## config.mk

```make
export PLATFORM = asap7
export DESIGN_NAME = hrfp_add_align
export DESIGN_NICKNAME = d
export VERILOG_FILES = /design/src/rtl/hrfp_pkg.sv /design/src/rtl/hrfp_digit_shifter.sv /design/src/rtl/hrfp_add_align.sv
export SDC_FILE = /design/constraint.sdc
export NUM_CORES = 1
export LEC_CHECK = 0
export ABC_AREA = 1
export ABC_CLOCK_PERIOD_IN_PS = 335
export BUFFER_PORTS_ARGS = -buffer_cell BUFx2_ASAP7_75t_R
export CAP_MARGIN = 20
export CORE_MARGIN = 1
export CORE_UTILIZATION = 30
export CORNER = BC
export CTS_CLUSTER_SIZE = 28
export DETAILED_ROUTE_END_ITERATION = 12
export PLACE_DENSITY = 0.46
export SETUP_SLACK_MARGIN = 10.0
export SLEW_MARGIN = 15
export SYNTH_ARGS = -nofsm -noshare
export SYNTH_HDL_FRONTEND = slang
export SYNTH_SLANG_ARGS = --single-unit
```

## constraint.sdc

```tcl
# times in ps, capacitances in fF
create_clock -name clk -period 335 [get_ports clk]
set_input_delay 50.25 -clock clk [delete_from_list [all_inputs] [get_ports clk]]
set_output_delay 50.25 -clock clk [all_outputs]
set_load 2 [all_outputs]
```

## src/rtl/hrfp_pkg.sv

```systemverilog
// Shared constants and operand type for the hex-radix floating-point datapath blocks.
package hrfp_pkg;

  localparam int unsigned MANT_W  = 54;
  localparam int unsigned EXP_W   = 7;
  localparam int unsigned DIGIT_W = 4;

  // Number of whole hex digits covering a mantissa; shifting this far empties it.
  function automatic int unsigned calc_max_shift(int unsigned mant_w);
    return (mant_w + DIGIT_W - 1) / DIGIT_W;
  endfunction

  localparam int unsigned MAX_SHIFT = calc_max_shift(MANT_W);

  typedef struct packed {
    logic [EXP_W-1:0]  exp;
    logic [MANT_W-1:0] mant;
  } operand_t;

endpackage

```

## src/rtl/hrfp_digit_shifter.sv

```systemverilog
// Combinational right shift by whole hex digits with zero fill, plus the OR of all bits lost.
module hrfp_digit_shifter #(
  parameter int unsigned MANT_W = hrfp_pkg::MANT_W,
  parameter int unsigned EXP_W  = hrfp_pkg::EXP_W
) (
  input  logic [MANT_W-1:0] mant,
  input  logic [EXP_W-1:0]  diff,
  output logic [MANT_W-1:0] shifted,
  output logic              sticky
);
  import hrfp_pkg::*;

  localparam int unsigned MaxShift = calc_max_shift(MANT_W);

  logic [31:0]       shift_bits;
  logic [MANT_W-1:0] lost_mask;

  always_comb begin
    shift_bits = DIGIT_W * 32'(diff);
    lost_mask  = '0;
    shifted    = '0;
    sticky     = 1'b0;
    if (32'(diff) >= MaxShift) begin
      sticky = |mant;
    end else begin
      shifted   = mant >> shift_bits;
      lost_mask = ~({MANT_W{1'b1}} << shift_bits);
      sticky    = |(mant & lost_mask);
    end
  end

endmodule

```

## src/rtl/hrfp_add_align.sv

```systemverilog
// Two-stage operand alignment for hex FP addition: S1 compares/swaps, S2 shifts the smaller
// mantissa by the exponent difference. Valid/ready handshake on both sides.
module hrfp_add_align #(
  parameter int unsigned MANT_W = hrfp_pkg::MANT_W,
  parameter int unsigned EXP_W  = hrfp_pkg::EXP_W
) (
  input  logic              clk,
  input  logic              rst,
  input  logic              in_valid,
  output logic              in_ready,
  input  logic [EXP_W-1:0]  a_exp,
  input  logic [EXP_W-1:0]  b_exp,
  input  logic [MANT_W-1:0] a_mant,
  input  logic [MANT_W-1:0] b_mant,
  output logic              out_valid,
  input  logic              out_ready,
  output logic [EXP_W-1:0]  out_exp,
  output logic [MANT_W-1:0] out_big_mant,
  output logic [MANT_W-1:0] out_small_mant,
  output logic              out_sticky,
  output logic              out_swapped
);
  import hrfp_pkg::*;

  localparam int unsigned      MaxShift    = calc_max_shift(MANT_W);
  localparam logic [EXP_W-1:0] MaxShiftExp = EXP_W'(MaxShift);

  // Compare / swap
  logic              a_big;
  logic [EXP_W-1:0]  big_exp, small_exp, raw_diff, sat_diff;
  logic [MANT_W-1:0] big_mant, small_mant;

  always_comb begin
    a_big      = (a_exp >= b_exp);
    big_exp    = a_big ? a_exp : b_exp;
    small_exp  = a_big ? b_exp : a_exp;
    big_mant   = a_big ? a_mant : b_mant;
    small_mant = a_big ? b_mant : a_mant;
    raw_diff   = big_exp - small_exp;
    sat_diff   = (32'(raw_diff) > MaxShift) ? MaxShiftExp : raw_diff;
  end

  // Handshake
  logic s1_valid_q, s1_valid_d;
  logic s2_valid_q, s2_valid_d;
  logic s1_load, s2_load;

  always_comb begin
    s2_load    = s1_valid_q && (!s2_valid_q || out_ready);
    in_ready   = !s1_valid_q || s2_load;
    s1_load    = in_valid && in_ready;
    s1_valid_d = in_ready ? in_valid : s1_valid_q;
    s2_valid_d = (!s2_valid_q || out_ready) ? s1_valid_q : s2_valid_q;
  end

  always_ff @(posedge clk or posedge rst) begin
    if (rst) begin
      s1_valid_q <= 1'b0;
      s2_valid_q <= 1'b0;
    end else begin
      s1_valid_q <= s1_valid_d;
      s2_valid_q <= s2_valid_d;
    end
  end

  assign out_valid = s2_valid_q;

  // Stage payloads carry no reset; they are qualified by the valid flags.
  logic [EXP_W-1:0]  s1_exp_q;
  logic [MANT_W-1:0] s1_big_mant_q, s1_small_mant_q;
  logic [EXP_W-1:0]  s1_diff_q;
  logic              s1_swapped_q;

  logic [MANT_W-1:0] shifted;
  logic              sticky;

  hrfp_digit_shifter #(
    .MANT_W (MANT_W),
    .EXP_W  (EXP_W)
  ) u_shifter (
    .mant    (s1_small_mant_q),
    .diff    (s1_diff_q),
    .shifted (shifted),
    .sticky  (sticky)
  );

  always_ff @(posedge clk) begin
    if (s1_load) begin
      s1_exp_q        <= big_exp;
      s1_big_mant_q   <= big_mant;
      s1_small_mant_q <= small_mant;
      s1_diff_q       <= sat_diff;
      s1_swapped_q    <= !a_big;
    end
    if (s2_load) begin
      out_exp        <= s1_exp_q;
      out_big_mant   <= s1_big_mant_q;
      out_small_mant <= shifted;
      out_sticky     <= sticky;
      out_swapped    <= s1_swapped_q;
    end
  end

endmodule

```

## asap7_excerpts/config.mk

```make
# From asap7/config.mk (excerpt)
# A value set with ?= is a default, which the design's own settings replace.
export DONT_USE_CELLS          = *x1p*_ASAP7* *xp*_ASAP7*
export DONT_USE_CELLS          += SDF* ICG*
export IO_PLACER_H             ?= M4
export IO_PLACER_V             ?= M5
export MIN_ROUTING_LAYER       ?= M2
export MIN_CLK_ROUTING_LAYER   ?= M4
export MAX_ROUTING_LAYER       ?= M7
```

## asap7_excerpts/tech.lef

```lef
# From asap7/lef/asap7_tech_1x_201209.lef (excerpt)
LAYER M1
  TYPE ROUTING ;
  DIRECTION VERTICAL ;
  PITCH 0.036 ;
  WIDTH 0.018 ;
END M1
LAYER M2
  TYPE ROUTING ;
  DIRECTION HORIZONTAL ;
  WIDTH 0.018 ;
  PITCH 0.045 0.036 ;
END M2
LAYER M3
  TYPE ROUTING ;
  DIRECTION VERTICAL ;
  PITCH 0.036 ;
  WIDTH 0.018 ;
END M3
LAYER M4
  TYPE ROUTING ;
  DIRECTION HORIZONTAL ;
  PITCH 0.048 ;
  WIDTH 0.024 ;
END M4
LAYER M5
  TYPE ROUTING ;
  DIRECTION VERTICAL ;
  PITCH 0.048 ;
  WIDTH 0.024 ;
END M5
LAYER M6
  TYPE ROUTING ;
  DIRECTION HORIZONTAL ;
  PITCH 0.064 ;
  WIDTH 0.032 ;
END M6
LAYER M7
  TYPE ROUTING ;
  DIRECTION VERTICAL ;
  PITCH 0.064 ;
  WIDTH 0.032 ;
  TYPE ROUTING ;
  DIRECTION VERTICAL ;
END M7
# From asap7/lef/asap7sc7p5t_28_R_1x_220121a.lef (excerpt)
SITE asap7sc7p5t
  CLASS CORE ;
  SIZE 0.054 BY 0.270 ;
END asap7sc7p5t
```

## asap7_excerpts/setRC.tcl

```tcl
# From asap7/setRC.tcl (excerpt)
# Resistance in kohm and capacitance in fF, per um of wire. Final timing uses extracted values instead.
set_layer_rc -layer M2 -resistance 4.62311E-02 -capacitance 1.84542E-01
set_layer_rc -layer M3 -resistance 3.63251E-02 -capacitance 1.53955E-01
set_layer_rc -layer M4 -resistance 2.03083E-02 -capacitance 1.89434E-01
set_layer_rc -layer M5 -resistance 1.93005E-02 -capacitance 1.71593E-01
set_layer_rc -layer M6 -resistance 1.18619E-02 -capacitance 1.76146E-01
set_layer_rc -layer M7 -resistance 1.25311E-02 -capacitance 1.47030E-01
set_wire_rc -signal -resistance 3.23151E-02 -capacitance 1.73323E-01
set_wire_rc -clock -resistance 5.13971E-02 -capacitance 1.44549E-01
```

## asap7_excerpts/cells.lib

```liberty
/* Excerpt of the cell library that the flow read, with its values unchanged. It holds, for a
   selection of cell families, the type with the most total area after synthesis of run 1. It also
   covers part of the worst setup path after layout of run 1. Delay tables are given for some arcs
   of that path, cut to the rows and columns near its slews and loads. Of an arc's conditions, only
   those that set its delay on the path are kept. All files have the units and conditions of the
   first. Everything else is left out. */
/* asap7/lib/NLDM/asap7sc7p5t_AO_RVT_FF_nldm_211120.lib.gz */
library (asap7sc7p5t_AO_RVT_FF_nldm_211120) {
  delay_model : table_lookup;
  capacitive_load_unit (1,ff);
  leakage_power_unit : "1pW";
  time_unit : "1ps";
  voltage_unit : "1V";
  nom_temperature : 0;
  nom_voltage : 0.77;
  operating_conditions (PVT_0P77V_0C) {
    process : 1;
    temperature : 0;
    voltage : 0.77;
  }
  lu_table_template (delay_template_7x7_x1) {
    variable_1 : input_net_transition;
    variable_2 : total_output_net_capacitance;
  }
  cell (AO21x1_ASAP7_75t_R) {
    area : 0.08748;
    leakage_power () {
      value : 82.0151;
    }
    pin (Y) {
      direction : output;
      function : "(A1 * A2) + (B)";
      timing () {
        related_pin : "B";
        timing_sense : positive_unate;
        timing_type : combinational;
        when : "(!A1 * A2)";
        cell_fall (delay_template_7x7_x1) {
          index_1 ("5, 10");
          index_2 ("0.72, 1.44");
          values ( \
            "14.9859, 17.1689", \
            "16.1007, 18.2854" \
          );
        }
      }
    }
    pin (A1) {
      direction : input;
      capacitance : 0.620008;
    }
    pin (A2) {
      direction : input;
      capacitance : 0.634173;
    }
    pin (B) {
      direction : input;
      capacitance : 0.634463;
    }
  }
}
/* asap7/lib/NLDM/asap7sc7p5t_INVBUF_RVT_FF_nldm_220122.lib.gz */
library (asap7sc7p5t_INVBUF_RVT_FF_nldm_211120) {
  lu_table_template (delay_template_7x7_x1) {
    variable_1 : input_net_transition;
    variable_2 : total_output_net_capacitance;
  }
  cell (BUFx6f_ASAP7_75t_R) {
    area : 0.1458;
    pin (Y) {
      direction : output;
      function : "A";
      timing () {
        related_pin : "A";
        timing_sense : positive_unate;
        timing_type : combinational;
        cell_fall (delay_template_7x7_x1) {
          index_1 ("20, 40, 80");
          index_2 ("5.76, 11.52, 23.04, 46.08");
          values ( \
            "18.0847, 20.795, 25.6444, 34.9128", \
            "22.59, 25.426, 30.38, 39.6808", \
            "28.9333, 31.9833, 37.1106, 46.4456" \
          );
        }
      }
    }
    pin (A) {
      direction : input;
      capacitance : 1.33316;
    }
  }
  cell (INVx1_ASAP7_75t_R) {
    area : 0.04374;
    leakage_power () {
      value : 32.6162;
    }
    pin (Y) {
      direction : output;
      function : "!A";
    }
    pin (A) {
      direction : input;
      capacitance : 0.683716;
    }
  }
}
/* asap7/lib/NLDM/asap7sc7p5t_OA_RVT_FF_nldm_211120.lib.gz */
library (asap7sc7p5t_OA_RVT_FF_nldm_211120) {
  lu_table_template (delay_template_7x7_x1) {
    variable_1 : input_net_transition;
    variable_2 : total_output_net_capacitance;
  }
  cell (OA21x2_ASAP7_75t_R) {
    area : 0.10206;
    leakage_power () {
      value : 118.393;
    }
    pin (Y) {
      direction : output;
      function : "(A1 * B) + (A2 * B)";
      timing () {
        related_pin : "A2";
        timing_sense : positive_unate;
        timing_type : combinational;
        cell_fall (delay_template_7x7_x1) {
          index_1 ("80, 160");
          index_2 ("1.44, 2.88");
          values ( \
            "32.7493, 35.4234", \
            "42.1868, 45.1017" \
          );
        }
      }
    }
    pin (A1) {
      direction : input;
      capacitance : 0.618357;
    }
    pin (A2) {
      direction : input;
      capacitance : 0.64849;
    }
    pin (B) {
      direction : input;
      capacitance : 0.636321;
    }
  }
}
/* asap7/lib/NLDM/asap7sc7p5t_SIMPLE_RVT_FF_nldm_211120.lib.gz */
library (asap7sc7p5t_SIMPLE_RVT_FF_nldm_250407) {
  lu_table_template (delay_template_7x7) {
    variable_1 : input_net_transition;
    variable_2 : total_output_net_capacitance;
  }
  cell (NAND2x2_ASAP7_75t_R) {
    area : 0.1458;
    pin (Y) {
      direction : output;
      function : "(!A) + (!B)";
      timing () {
        related_pin : "B";
        timing_sense : negative_unate;
        timing_type : combinational;
        cell_fall (delay_template_7x7) {
          index_1 ("20, 40");
          index_2 ("5.76, 11.52");
          values ( \
            "13.9841, 20.1783", \
            "17.5801, 25.558" \
          );
        }
      }
    }
    pin (A) {
      direction : input;
      capacitance : 2.09909;
    }
    pin (B) {
      direction : input;
      capacitance : 2.22176;
    }
  }
  cell (NOR2x1_ASAP7_75t_R) {
    area : 0.08748;
    cell_leakage_power : 45.8729;
    leakage_power () {
      value : 45.8729;
    }
    pin (Y) {
      direction : output;
      function : "(!A * !B)";
      timing () {
        related_pin : "B";
        timing_sense : negative_unate;
        timing_type : combinational;
        cell_fall (delay_template_7x7) {
          index_1 ("5, 10, 20");
          index_2 ("2.88, 5.76");
          values ( \
            "11.061, 17.8188", \
            "12.5792, 19.3799", \
            "15.6103, 22.5113" \
          );
        }
      }
    }
    pin (A) {
      direction : input;
      capacitance : 1.08944;
    }
    pin (B) {
      direction : input;
      capacitance : 1.10419;
    }
  }
  cell (XNOR2x2_ASAP7_75t_R) {
    area : 0.16038;
    pin (Y) {
      direction : output;
      function : "(A * B) + (!A * !B)";
      timing () {
        related_pin : "A";
        timing_sense : negative_unate;
        timing_type : combinational;
        when : "!B";
        cell_fall (delay_template_7x7) {
          index_1 ("10, 20");
          index_2 ("5.76, 11.52");
          values ( \
            "32.6686, 40.0431", \
            "35.0457, 42.4132" \
          );
        }
      }
    }
    pin (A) {
      direction : input;
      capacitance : 1.08224;
    }
    pin (B) {
      direction : input;
      capacitance : 1.01434;
    }
  }
}
/* asap7/lib/NLDM/asap7sc7p5t_SEQ_RVT_FF_nldm_220123.lib */
library (asap7sc7p5t_SEQ_RVT_FF_nldm_220123) {
  cell (DFFHQNx1_ASAP7_75t_R) {
    area : 0.2916;
    leakage_power () {
      value : 150.698;
    }
    pin (QN) {
      direction : output;
      function : "IQN";
    }
    pin (CLK) {
      direction : input;
      capacitance : 0.52201;
    }
    pin (D) {
      direction : input;
      capacitance : 0.62135;
    }
    ff (IQN,IQNN) {
      clocked_on : "CLK";
      next_state : "!D";
    }
  }
}
```

---- Word level (Yosys, flattened, before mapping) ----
Cells that the tools add are included.
word-level totals
  output and inout bits ................... 119
  bits of input ports ..................... 126
  word-level logic and storage cells ...... 34
  bits in registers ....................... 242
operators by class
  shift-type cells ........................ 2
  magnitude comparators ................... 3
  $add $sub $neg .......................... 1
  reductions and logical operators ........ 9
  bitwise gates (word level) .............. 2
  multiplexer cells ....................... 5
operators with widths
  kind                   number
  $mux 54                2
  $reduce_or 54->1       2
  $and 54x54->54         1
  $not 54->54            1
  $shl 54x9->54 const A  1
  $shr 54x9->54          1
  $mux 7                 2
  $ge 7x4->1 const B     1
  $ge 7x7->1             1
  $gt 7x4->1 const B     1
  $sub 7x7->7            1
  $logic_not 1->1        3
  $logic_and 1x1->1      2
  $logic_or 1x1->1       2
  $mux 1                 1

---- Longest topological paths before layout ----
Gate-level depths: netlist of run 1.
  depth after elaboration ................. 5
  mapped depth ............................ 15

---- Modules after synthesis ----
A second synthesis of run 1 with hierarchy kept.
second synthesis, totals
  cell total of the unflattened synthesis .. 1846
  area total of the unflattened synthesis .. 208.713 µm²
by module, submodules not included
  module              instances  area each (µm²)  seq. area each (µm²)  cells each
  hrfp_add_align      1          156.706          70.742                1295
  hrfp_digit_shifter  1          52.007           0.000                 551

---- Worst setup path before layout of run 1 ----
OpenSTA, ideal clock, no wires.
  path type ............................... input-to-reg
  start ................................... input b_exp[5]
  end ..................................... register s1_diff_q[0]
  setup slack ............................. 49.0 ps
  arrival ................................. 270.7 ps
  buffers on the path ..................... 0
  stages .................................. 14
  cell sequence ........................... XNOR2x1 -> NAND2x2 -> OAI21x1 -> INVx5 -> NAND2x2 -> NAND2x2 -> NAND2x2 -> NOR2x2 -> NAND2x2 -> NOR2x2 -> OAI21x1 -> OR2x2 -> NAND3x1 -> OAI21x1
on the way
  cells in the longest elaborated chain, start to end .. 4
RTL lines
  element                    RTL line                                    text
  from (decl)                hrfp_add_align.sv:12                        input logic [EXP_W-1:0] b_exp,
  $ge 7x7->1                 hrfp_add_align.sv:34                        a_big = (a_exp >= b_exp);
  $mux 7 (on tied branches)  hrfp_add_align.sv:35, hrfp_add_align.sv:36
  $sub 7x7->7 (*)            hrfp_add_align.sv:39                        raw_diff = big_exp - small_exp;
  $gt 7x4->1                 hrfp_add_align.sv:40                        sat_diff = (32'(raw_diff) > MaxShift) ? MaxShiftExp : raw_diff;
  to (signal assigned)       hrfp_add_align.sv:92                        s1_diff_q <= sat_diff;
  to (decl)                  hrfp_add_align.sv:71                        logic [EXP_W-1:0] s1_diff_q;
Every way passes the cells marked *; elsewhere a longest branch is shown, timed or not.
A chain may end at the register's enable or synchronous reset.

---- Worst setup path after layout of run 1 ----
  start ................................... input b_exp[4]
  end ..................................... register s1_small_mant_q[18]
on the way
  cells in the longest elaborated chain, start to end .. 2
RTL lines
  element               RTL line              text
  $ge 7x7->1            hrfp_add_align.sv:34
  $mux 54               hrfp_add_align.sv:38  small_mant = a_big ? b_mant : a_mant;
  to (signal assigned)  hrfp_add_align.sv:91  s1_small_mant_q <= small_mant;
  to (decl)             hrfp_add_align.sv:70  logic [MANT_W-1:0] s1_big_mant_q, s1_small_mant_q;
No other way between the ends.

---- Use of the excerpt's cells after synthesis of run 1 ----
cells by type
  library cell      number  area (µm²)
  DFFHQNx1          240     69.984
  OA21x2            245     25.005
  AO21x1            275     24.057
  INVx1             274     11.985
  NOR2x1            113     9.885
  NAND2x2           8       1.166
  XNOR2x2           6       0.962
  other types (27)  433     44.396
  total             1594    187.440

---- Worst setup path after layout of run 1, arc by arc ----
Extracted parasitics: loads include the wires, and delays are computed at the effective capacitance, not at the whole load.
launch
  path type ............................... input-to-reg
  arrival at the input port ............... 50.2 ps
arc by arc
  library cell  pins     transitions   wire delay to the input (ps)  input slew (ps)  fanout  load (fF)  cell delay (ps)  arrival at the output (ps)
  BUFx2         A to Y   rise to rise  0.0                           0.1              1       0.66       10.1             60.4
  BUFx2         A to Y   rise to rise  0.1                           5.3              4       4.64       17.5             77.9
  XNOR2x2       A to Y   rise to fall  0.4                           17.5             5       6.23       34.7             113.0
  NAND2x2       A to Y   fall to rise  0.9                           21.4             3       3.28       15.5             129.4
  NOR2x1        B to Y   rise to fall  0.2                           17.5             4       5.39       20.5             150.1
  NAND2x2       A to Y   fall to rise  0.7                           33.0             5       7.66       25.3             176.1
  NAND2x2       B to Y   rise to fall  0.5                           32.8             8       11.17      22.5             199.1
  BUFx6f        A to Y   fall to fall  0.7                           34.4             25      21.70      23.2             223.0
  BUFx6f        A to Y   fall to fall  13.0                          46.6             53      43.04      27.6             263.6
  OA21x2        A2 to Y  fall to fall  29.9                          99.2             1       0.90       34.0             327.4
  AO21x1        B to Y   fall to fall  0.1                           9.6              1       0.68       15.9             343.4
at the end point
  arrival ................................. 343.4 ps
  data required time ...................... 395.1 ps
  setup slack ............................. 51.6 ps

==> results of run 1 <==
## synthesized netlist by cell type (all sizes together), types with 2 or more instances
master and count:
AO22 30, BUF 116, AO221 17, AND4 16, AND5 2, NAND2 55, AOI22 4, INV 275
NAND3 4, AOI211 3, OR2 7, OA21 245, OAI22 6, AOI21 30, AND2 24, DFFASRHQN 2
AO21 275, XNOR2 7, AO32 42, NOR3 2, XOR2 6, OAI21 16, AND3 44, NOR2 116
OA211 7, DFFHQN 240
## power by group
part / internal (uW) / switching (uW) / total (uW) / leakage (uW)
combinational: 771 / 901 / 1670 / 0.0844
clock: 436 / 403 / 839 / 0.00532
sequential: 1520 / 152 / 1680 / 0.0380
## kinds of logic (layout without fill, tap and decap cells)
group	after synthesis	in the layout	share of synthesized area, %
other	1	2	0.0233
xor gates and xnor gates	13	13	1.12
buffers and inverters	391	592	11.0
AOI/OAI and AO/OA	677	677	36.8
DFF	242	242	37.7
and+or+nand+nor	270	270	13.4
## critical path, stage by stage
cell                 delay, ps
BUFx2_ASAP7_75t_R           10
BUFx2_ASAP7_75t_R           18
XNOR2x2_ASAP7_75t_R         35
NAND2x2_ASAP7_75t_R         16
NOR2x1_ASAP7_75t_R          21
NAND2x2_ASAP7_75t_R         25
NAND2x2_ASAP7_75t_R         23
BUFx6f_ASAP7_75t_R          23
BUFx6f_ASAP7_75t_R          28
OA21x2_ASAP7_75t_R          34
AO21x1_ASAP7_75t_R          16
## cell usage in the layout (no fill, tap or decap), drive strengths merged, types with 6 or more instances in the layout
cell    netlist  final
BUF         116    314
OA21        245    245
XNOR2         7      7
DFFHQN      240    240
NAND2        55     55
AO21        275    275
AO221        17     17
AND2         24     24
XOR2          6      6
AO22         30     30
AOI21        30     30
OA211         7      7
AO32         42     42
NOR2        116    116
OAI22         6      6
AND3         44     44
OR2           7      7
AND4         16     16
OAI21        16     16
INV         275    278
## final cells by class
cell class	instances	area, um2
well taps	184	5.37
inverters	275	12.1
flip-flops and latches	242	70.8
repair buffers	292	22.9
clock inverters	3	0.292
clock buffers	22	5.28
multi-input cells	960	96.1
tie cells	2	0.0875
fillers	3084	407
## per-layer routing
layer	wire length, um	global-route usage (%)	vias to the layer above
M7	0	0	-
M6	0	0	0
M5	216	2.19	2
M4	292	1.81	164
M3	2390	16.1	611
M2	2400	21.1	7943
M1	-	-	5715
## registers in the layout, indices dropped and copies added, names as in the netlist
name             count
out_big_mant        54
out_small_mant      54
s1_big_mant_q       54
s1_small_mant_q     54
out_exp              7
s1_diff_q            7
s1_exp_q             7
out_sticky           1
out_swapped          1
out_valid            1
s1_swapped_q         1
s1_valid_q           1
## worst paths after layout
check | startpoint | endpoint | slack, ps | depth (start not counted)
max | b_exp[4] | s1_small_mant_q[18] | 52 | 11
min | in_valid | s1_valid_q | 8 | 3
max reg2reg | s1_diff_q[2] | out_small_mant[2] | 81 | 8
min reg2reg | s1_exp_q[2] | s1_exp_q[2] | 38 | 1
max in group asynchronous | rst | out_valid | 305 | 5
min in group asynchronous | rst | s1_valid_q | 14 | 5
## per-stage QoR
step                      cells  power (uW)  hold WS [ps]
after floorplan            1595        3010          34.9
after global placement     1948        3380          37.4
after detailed placement   1948        3390          37.7
after CTS                  1980        4220          3.60
after global routing       1980        4330          5.28
final                      1980        4190          8.39
## what timing repair did
item / CTS / global route
setup buffers: 0 / 0
setup endpoints to repair: 0 / 0
resized for setup: 0 / 0
endpoints found under the hold margin: 6 / 0
hold buffers: 7 / 0
==> results.txt, run 1 <==
----------------------------------------------------
[Clock network]
  Clock sinks ... 242
  Deepest level of the CTS H-tree ... 1
  Worst-Skew Late Latency ... 66 ps
  CTS Buffer Depth ... 3
  Number of buffers added by the clock tree synthesis step ... 15
  Clock-pin slew on the worst setup and hold paths ... 14 ps
  Cell chosen for the clock root ... BUFx8_ASAP7_75t_R
  Clock tree from TritonCTS ... done

[Timing]
  Unrepaired setup endpoints after global routing ... no
  Fin crit share ... 84.6%
  Aggregate negative setup slack ... 0 ps
  Hold violation total from the final report ... 0
  Worst slew margin ... 27.4%
  Setup Viol. Count Final ... 0
  Clock tree skew after final layout ... 6.45 ps
  Peak clock frequency supported by timing ... 3530 MHz
  Worst-Margin Slew ... 232 ps
  Number of max-slew violations in the final report ... 0
  Setup WS post-layout ... 51.6 ps
  Min Clock Period, post-route ... 283 ps

[Placed design]
  I/O Buffers ... 244
  Half-perimeter wire length after detailed placement ... 4070 um
  Worst slack after detailed placement ... 14.2 ps
  Final weighted congestion of routability-driven global placement ... 0.563
  Placed standard-cell area ... 207 um2

[Finish]
  Final standard cell area without fillers ... 213 um2
  Number of nets in the layout ... 1914
  Fraction of layout cells with a size suffix above 1 ... 35.0%
  Signed area change from the synthesized netlist to the final layout ... 13.6%
  Count of antenna diodes in the layout ... 0
  Share of the core filled with cells in the final layout ... 34.4%

[Setup path]
  Worst setup SP type ... input port
  Worst path arrival time ... 343 ps
  Top fanout value on the critical path ... 53
  Critical path data required time ... 395 ps
  Worst setup path class ... in2reg
  Worst Setup End Kind ... flop

[Routing]
  Drt drc ... 0
  Residual antenna-violating net count after detailed routing ... 0
  Router iterations before antenna repair ... 4
  Detailed-route vias per instance ... 7.29
  Number of vias in the routed layout ... 14400
  Mean routed wirelength per cell ... 2.67 um
  Violation count after the first detailed-route iteration ... 344
  Final WL ... 5300 um

[Synthesis]
  Synthesized area divided by synthesized cell count ... 0.118 um2
  Number of register bits inferred by synthesis ... 242
  Post-synth design cell area ... 187 um2
  Predominant post-synthesis flop cell ... DFFHQNx1_ASAP7_75t_R
  Number of standard cells after synthesis ... 1594
  Share of Yosys cell area claimed by the top area cell type ... 37.3%
  Most area-consuming cells after synthesis ... DFFHQNx1_ASAP7_75t_R, OA21x2_ASAP7_75t_R, AO21x1_ASAP7_75t_R
  Share of flip-flops with an asynchronous set or reset after synthesis ... 0.826%
  Cell type with the highest aggregate area in the netlist ... DFFHQNx1_ASAP7_75t_R
  Number of library cell types mapped by synthesis ... 34
  Part of the Yosys area used for sequential elements ... 37.7%
  Number of synthesis warnings ... 1

[Floorplanning]
  Number of top-level pins ... 245
  Die height ... 27.0 um
  Die X-Extent ... 27.0 um
  Die outline area ... 729 um2
  Initial Util ... 30.2%
  Cell row count ... 92
  Core Area ... 620 um2

[Global route]
  Wire length of the first global-routing pass ... 7750 um
  GRT Overall Usage ... 8.45%
  Largest net degree at the start of global routing ... 59
  Number of global-route vias before repair ... 13100
  Overall overflow remaining after global route ... 0

[Pwr]
  IR Drop Worst-Case VDD ... 4.67 mV
  Static power due to leakage ... 0.128 uW
  Power density over cell area ... 19700 nW/um2

[Outcome]
  Result of the run ... completed

[Worst hold path]
  Worst min path class ... in2reg

[Run]
  Number of violations of the max-capacitance limit ... 0

----------------------------------------------------
No activity file was read; power rests on OpenSTA's default activity.
==> inputs of run 2 (changes only) <==
--- a/config.mk
+++ b/config.mk
@@ -5,8 +5,8 @@
 export SDC_FILE = /design/constraint.sdc
 export NUM_CORES = 1
 export LEC_CHECK = 0
-export ABC_AREA = 1
-export ABC_CLOCK_PERIOD_IN_PS = 335
+export ABC_AREA = 0
+export ABC_CLOCK_PERIOD_IN_PS = 275
 export BUFFER_PORTS_ARGS = -buffer_cell BUFx2_ASAP7_75t_R
 export CAP_MARGIN = 20
 export CORE_MARGIN = 1
==> constraint.sdc (replaced) <==
# times in ps, capacitances in fF
create_clock -name clk -period 275 [get_ports clk]
set_input_delay 41.25 -clock clk [delete_from_list [all_inputs] [get_ports clk]]
set_output_delay 41.25 -clock clk [all_outputs]
set_load 2 [all_outputs]
==> run 2 against run 1 <==
Routed wire length decreased by 1.2%. Setup slack got worse by 20 ps. Flip-flop and latch count unchanged. Clock skew increased by 0.47 ps. Combinational power about the same. Via count increased by 0.87%. Clock power increased by 30%. Global-route usage about the same. Area after synthesis increased by 0.50%.
==> results.txt, run 2 <==
----------------------------------------------------
[Finish]
  Register Area ... 70.8 um2
  Commonest cells after routing, fill and taps aside ... BUFx2_ASAP7_75t_R, DFFHQNx1_ASAP7_75t_R, NAND2x1_ASAP7_75t_R, INVx1_ASAP7_75t_R, OA211x2_ASAP7_75t_R
  Commonest non-fill, non-tap cell in the layout ... BUFx2_ASAP7_75t_R
  Fraction of layout cells with a size suffix above 1 ... 42.1%
  Number of nets in the layout ... 1920
  Number of fill cells ... 3118
  Area of the multi-input gates ... 98.7 um2
  Count of antenna diodes in the layout ... 0
  Signed area change from the synthesized netlist to the final layout ... 17.4%
  Share of the core filled with cells in the final layout ... 35.6%
  Number of standard cells in the final layout excluding fillers ... 1988

[Floorplanning]
  Number of top-level pins ... 245
  Die X-Extent ... 27.1 um
  Die height ... 27.1 um
  Cell row count ... 92
  Core Area ... 621 um2
  Die outline area ... 732 um2
  Initial Util ... 30.3%

[Clock network]
  Deepest level of the CTS H-tree ... 1
  Clock sinks ... 242
  Clock-pin slew on the worst setup and hold paths ... 13 ps
  Post-CTS Setup Bufs ... 0
  Cell chosen for the clock root ... BUFx8_ASAP7_75t_R
  Clock tree from TritonCTS ... done
  CTS Buffer Depth ... 3
  Worst-Skew Late Latency ... 68 ps
  Number of buffers added by the clock tree synthesis step ... 16

[Timing]
  Peak clock frequency supported by timing ... 4110 MHz
  Fin crit share ... 88.5%
  Clock tree skew after final layout ... 6.92 ps
  Setup Viol. Count Final ... 0
  Number of max-slew violations in the final report ... 0
  Hold violation total from the final report ... 0
  Worst-Margin Slew ... 139 ps
  Unrepaired setup endpoints after global routing ... no
  Min Clock Period, post-route ... 243 ps
  Worst slew margin ... 56.7%

[Pwr]
  Power density over cell area ... 21200 nW/um2
  Static power due to leakage ... 0.137 uW
  IR Drop Worst-Case VDD ... 5.16 mV

[Routing]
  Violation count after the first detailed-route iteration ... 346
  Number of vias in the routed layout ... 14600
  Drt drc ... 0
  Total M4 wirelength after detailed routing ... 301 um
  Router iterations before antenna repair ... 4
  DR WL M3 ... 2430 um
  Residual antenna-violating net count after detailed routing ... 0
  Final WL ... 5230 um
  Detailed-route vias per instance ... 7.32
  Highest metal layer with signal wires ... M5
  Mean routed wirelength per cell ... 2.63 um
  Wire length the detailed router placed on M2 ... 2290 um

[Synthesis]
  Cell type with the highest aggregate area in the netlist ... DFFHQNx1_ASAP7_75t_R
  Most used standard cells in the synthesized netlist ... DFFHQNx1_ASAP7_75t_R, NAND2x1_ASAP7_75t_R, INVx1_ASAP7_75t_R, OA211x2_ASAP7_75t_R, AOI21x1_ASAP7_75t_R
  Post-synth design cell area ... 188 um2
  Number of library cell types mapped by synthesis ... 43
  Predominant post-synthesis flop cell ... DFFHQNx1_ASAP7_75t_R
  Number of register bits inferred by synthesis ... 242
  Part of the Yosys area used for sequential elements ... 37.6%
  Number of synthesis warnings ... 1
  Area share of and/or/nand/nor cells after synthesis ... 16.3%
  Share of Yosys cell area claimed by the top area cell type ... 37.2%
  Synthesized-area fraction occupied by ao, oa, aoi and oai cells ... 34.6%
  Number of standard cells after synthesis ... 1521
  Post-synthesis share of cell area spent on xor and xnor gates ... 0.875%
  Share of flip-flops with an asynchronous set or reset after synthesis ... 0.826%
  Synthesized area divided by synthesized cell count ... 0.124 um2
  Most frequently used cell type in the post-synthesis netlist ... DFFHQNx1_ASAP7_75t_R
  Main combinational cell family by area after synthesis ... compound AO/OA/AOI/OAI gates
  Adder-cell share of the synthesized area ... 0.557%
  Most area-consuming cells after synthesis ... DFFHQNx1_ASAP7_75t_R, OA211x2_ASAP7_75t_R, NAND2x1_ASAP7_75t_R

[Setup path]
  Worst setup SP type ... flop
  Worst setup path class ... reg2reg
  Worst reg2reg endpoint ... out_sticky
  Highest-delay cell along the critical path ... DFFHQNx1_ASAP7_75t_R
  Origin of the critical flop-to-flop path ... s1_diff_q[5]
  Cell chain of the critical path ... AND2x2, AND5x1, OA222x2, OA21x2, AO21x1, OA211x2, OR3x1, OAI21x1
  Worst Setup End Kind ... flop
  Length in cells of the worst reg-to-reg path ... 8
  Max stage delay on crit path ... 45 ps
  Worst path arrival time ... 295 ps
  Top fanout value on the critical path ... 20
  Critical path data required time ... 327 ps
  Reg2Reg Setup Slack ... 32 ps

[Global route]
  Number of global-route vias before repair ... 13500
  Wire length of the first global-routing pass ... 7780 um
  GRT Overall Usage ... 8.40%
  Overall overflow remaining after global route ... 0
  Largest net degree at the start of global routing ... 57

[Placed design]
  Placed Cells ... 1917
  I/O Buffers ... 244
  Half-perimeter wire length after detailed placement ... 4100 um
  Final weighted congestion of routability-driven global placement ... 0.559

[Worst hold path]
  Worst min path class ... in2reg
  Hold path cells ... 4
  Worst-case hold path end point ... s1_big_mant_q[45]
  Startpoint of the tightest hold check path ... b_mant[45]

[Outcome]
  Result of the run ... completed

[Run]
  Number of violations of the max-capacitance limit ... 0

----------------------------------------------------
==> run 2: cell count changes in the layout (fill, tap and decap cells not counted), sizes merged, moves of 26 or more <==
cell and delta:
AND3 -26, AO21 -212, AOI21 +92, BUF +84, INV -49, NAND2 +182, NOR2 -97, OA21 -144
OA211 +181
==> run 2: what timing repair did <==
item,4_1_cts,5_1_grt
resized for setup,0,0
hold buffers,43,0
hold endpoints to repair,35,0
==> run 2: area by class of cell <==
type / count / area share (%)
clock buffer: 25 / 2.58
clock inverter: 3 / 0.402
inverter: 228 / 4.52
multi-input combinational: 931 / 44.6
sequential: 242 / 32.0
tap: 184 / 2.43
tie: 2 / 0.0396
timing repair buffer: 373 / 13.4
==> run 2: per-stage QoR <==
| stage | hold slack (ps) | worst slack, ps | setup TNS, ps | power [uW] | cell area [um2] |
|---|---|---|---|---|---|
| 2_1_floorplan | 28.1 | 8.00 | 0 | 3220 | 188 |
| 3_3_place_gp | 35.1 | -12.4 | -46.6 | 3620 | 211 |
| 3_5_place_dp | 34.9 | -15.1 | -55.6 | 3630 | 211 |
| 4_1_cts | 0.0214 | 32.0 | 0 | 4720 | 221 |
| 5_1_grt | 0.0987 | 22.3 | 0 | 4850 | 221 |
| 6_report | 4.71 | 31.6 | 0 | 4680 | 221 |
==> run 2: kinds of logic after synthesis <==
kind of cell             Yosys count
AO/OA/AOI/OAI                    570
flip-flops                       242
AND/OR/NAND/NOR                  343
buffers and inverters            347
adder cells (fa/ha/maj)            8
other                              1
XOR/XNOR                          10
==> run 2: layer usage <==
layer | GRT usage [%] | vias to the layer above
M2 | 20.6 | 8022
M6 | 0 | 0
M5 | 2.08 | 0
M7 | 0 | -
M1 | - | 5745
M3 | 16.4 | 627
M4 | 1.87 | 166
==> run 2: worst max-delay path: cells and delay by family, from the launching register on <==
| family | cells | cell delay (ps) |
|---|---|---|
| flops | 1 | 45 |
| simple gates | 3 | 97 |
| compound gates | 5 | 84 |
==> run 2: power breakdown <==
group	switching, uW	internal [uW]	leakage [uW]
registers	195	1710	0.0362
clock network	516	571	0.00588
logic	865	826	0.0946
==> run 2: how the worst max path moves through the flow <==
stage	from	endpoint	slack, ps	cells past startpoint
4_1_cts	s1_diff_q[5]	out_sticky	32	8
3_5_place_dp	a_exp[6]	s1_diff_q[1]	-15	12
6_report	s1_diff_q[5]	out_sticky	32	8
2_1_floorplan	a_exp[5]	s1_diff_q[3]	8	11
5_1_grt	s1_diff_q[5]	out_sticky	22	8
3_3_place_gp	a_exp[6]	s1_diff_q[2]	-12	12
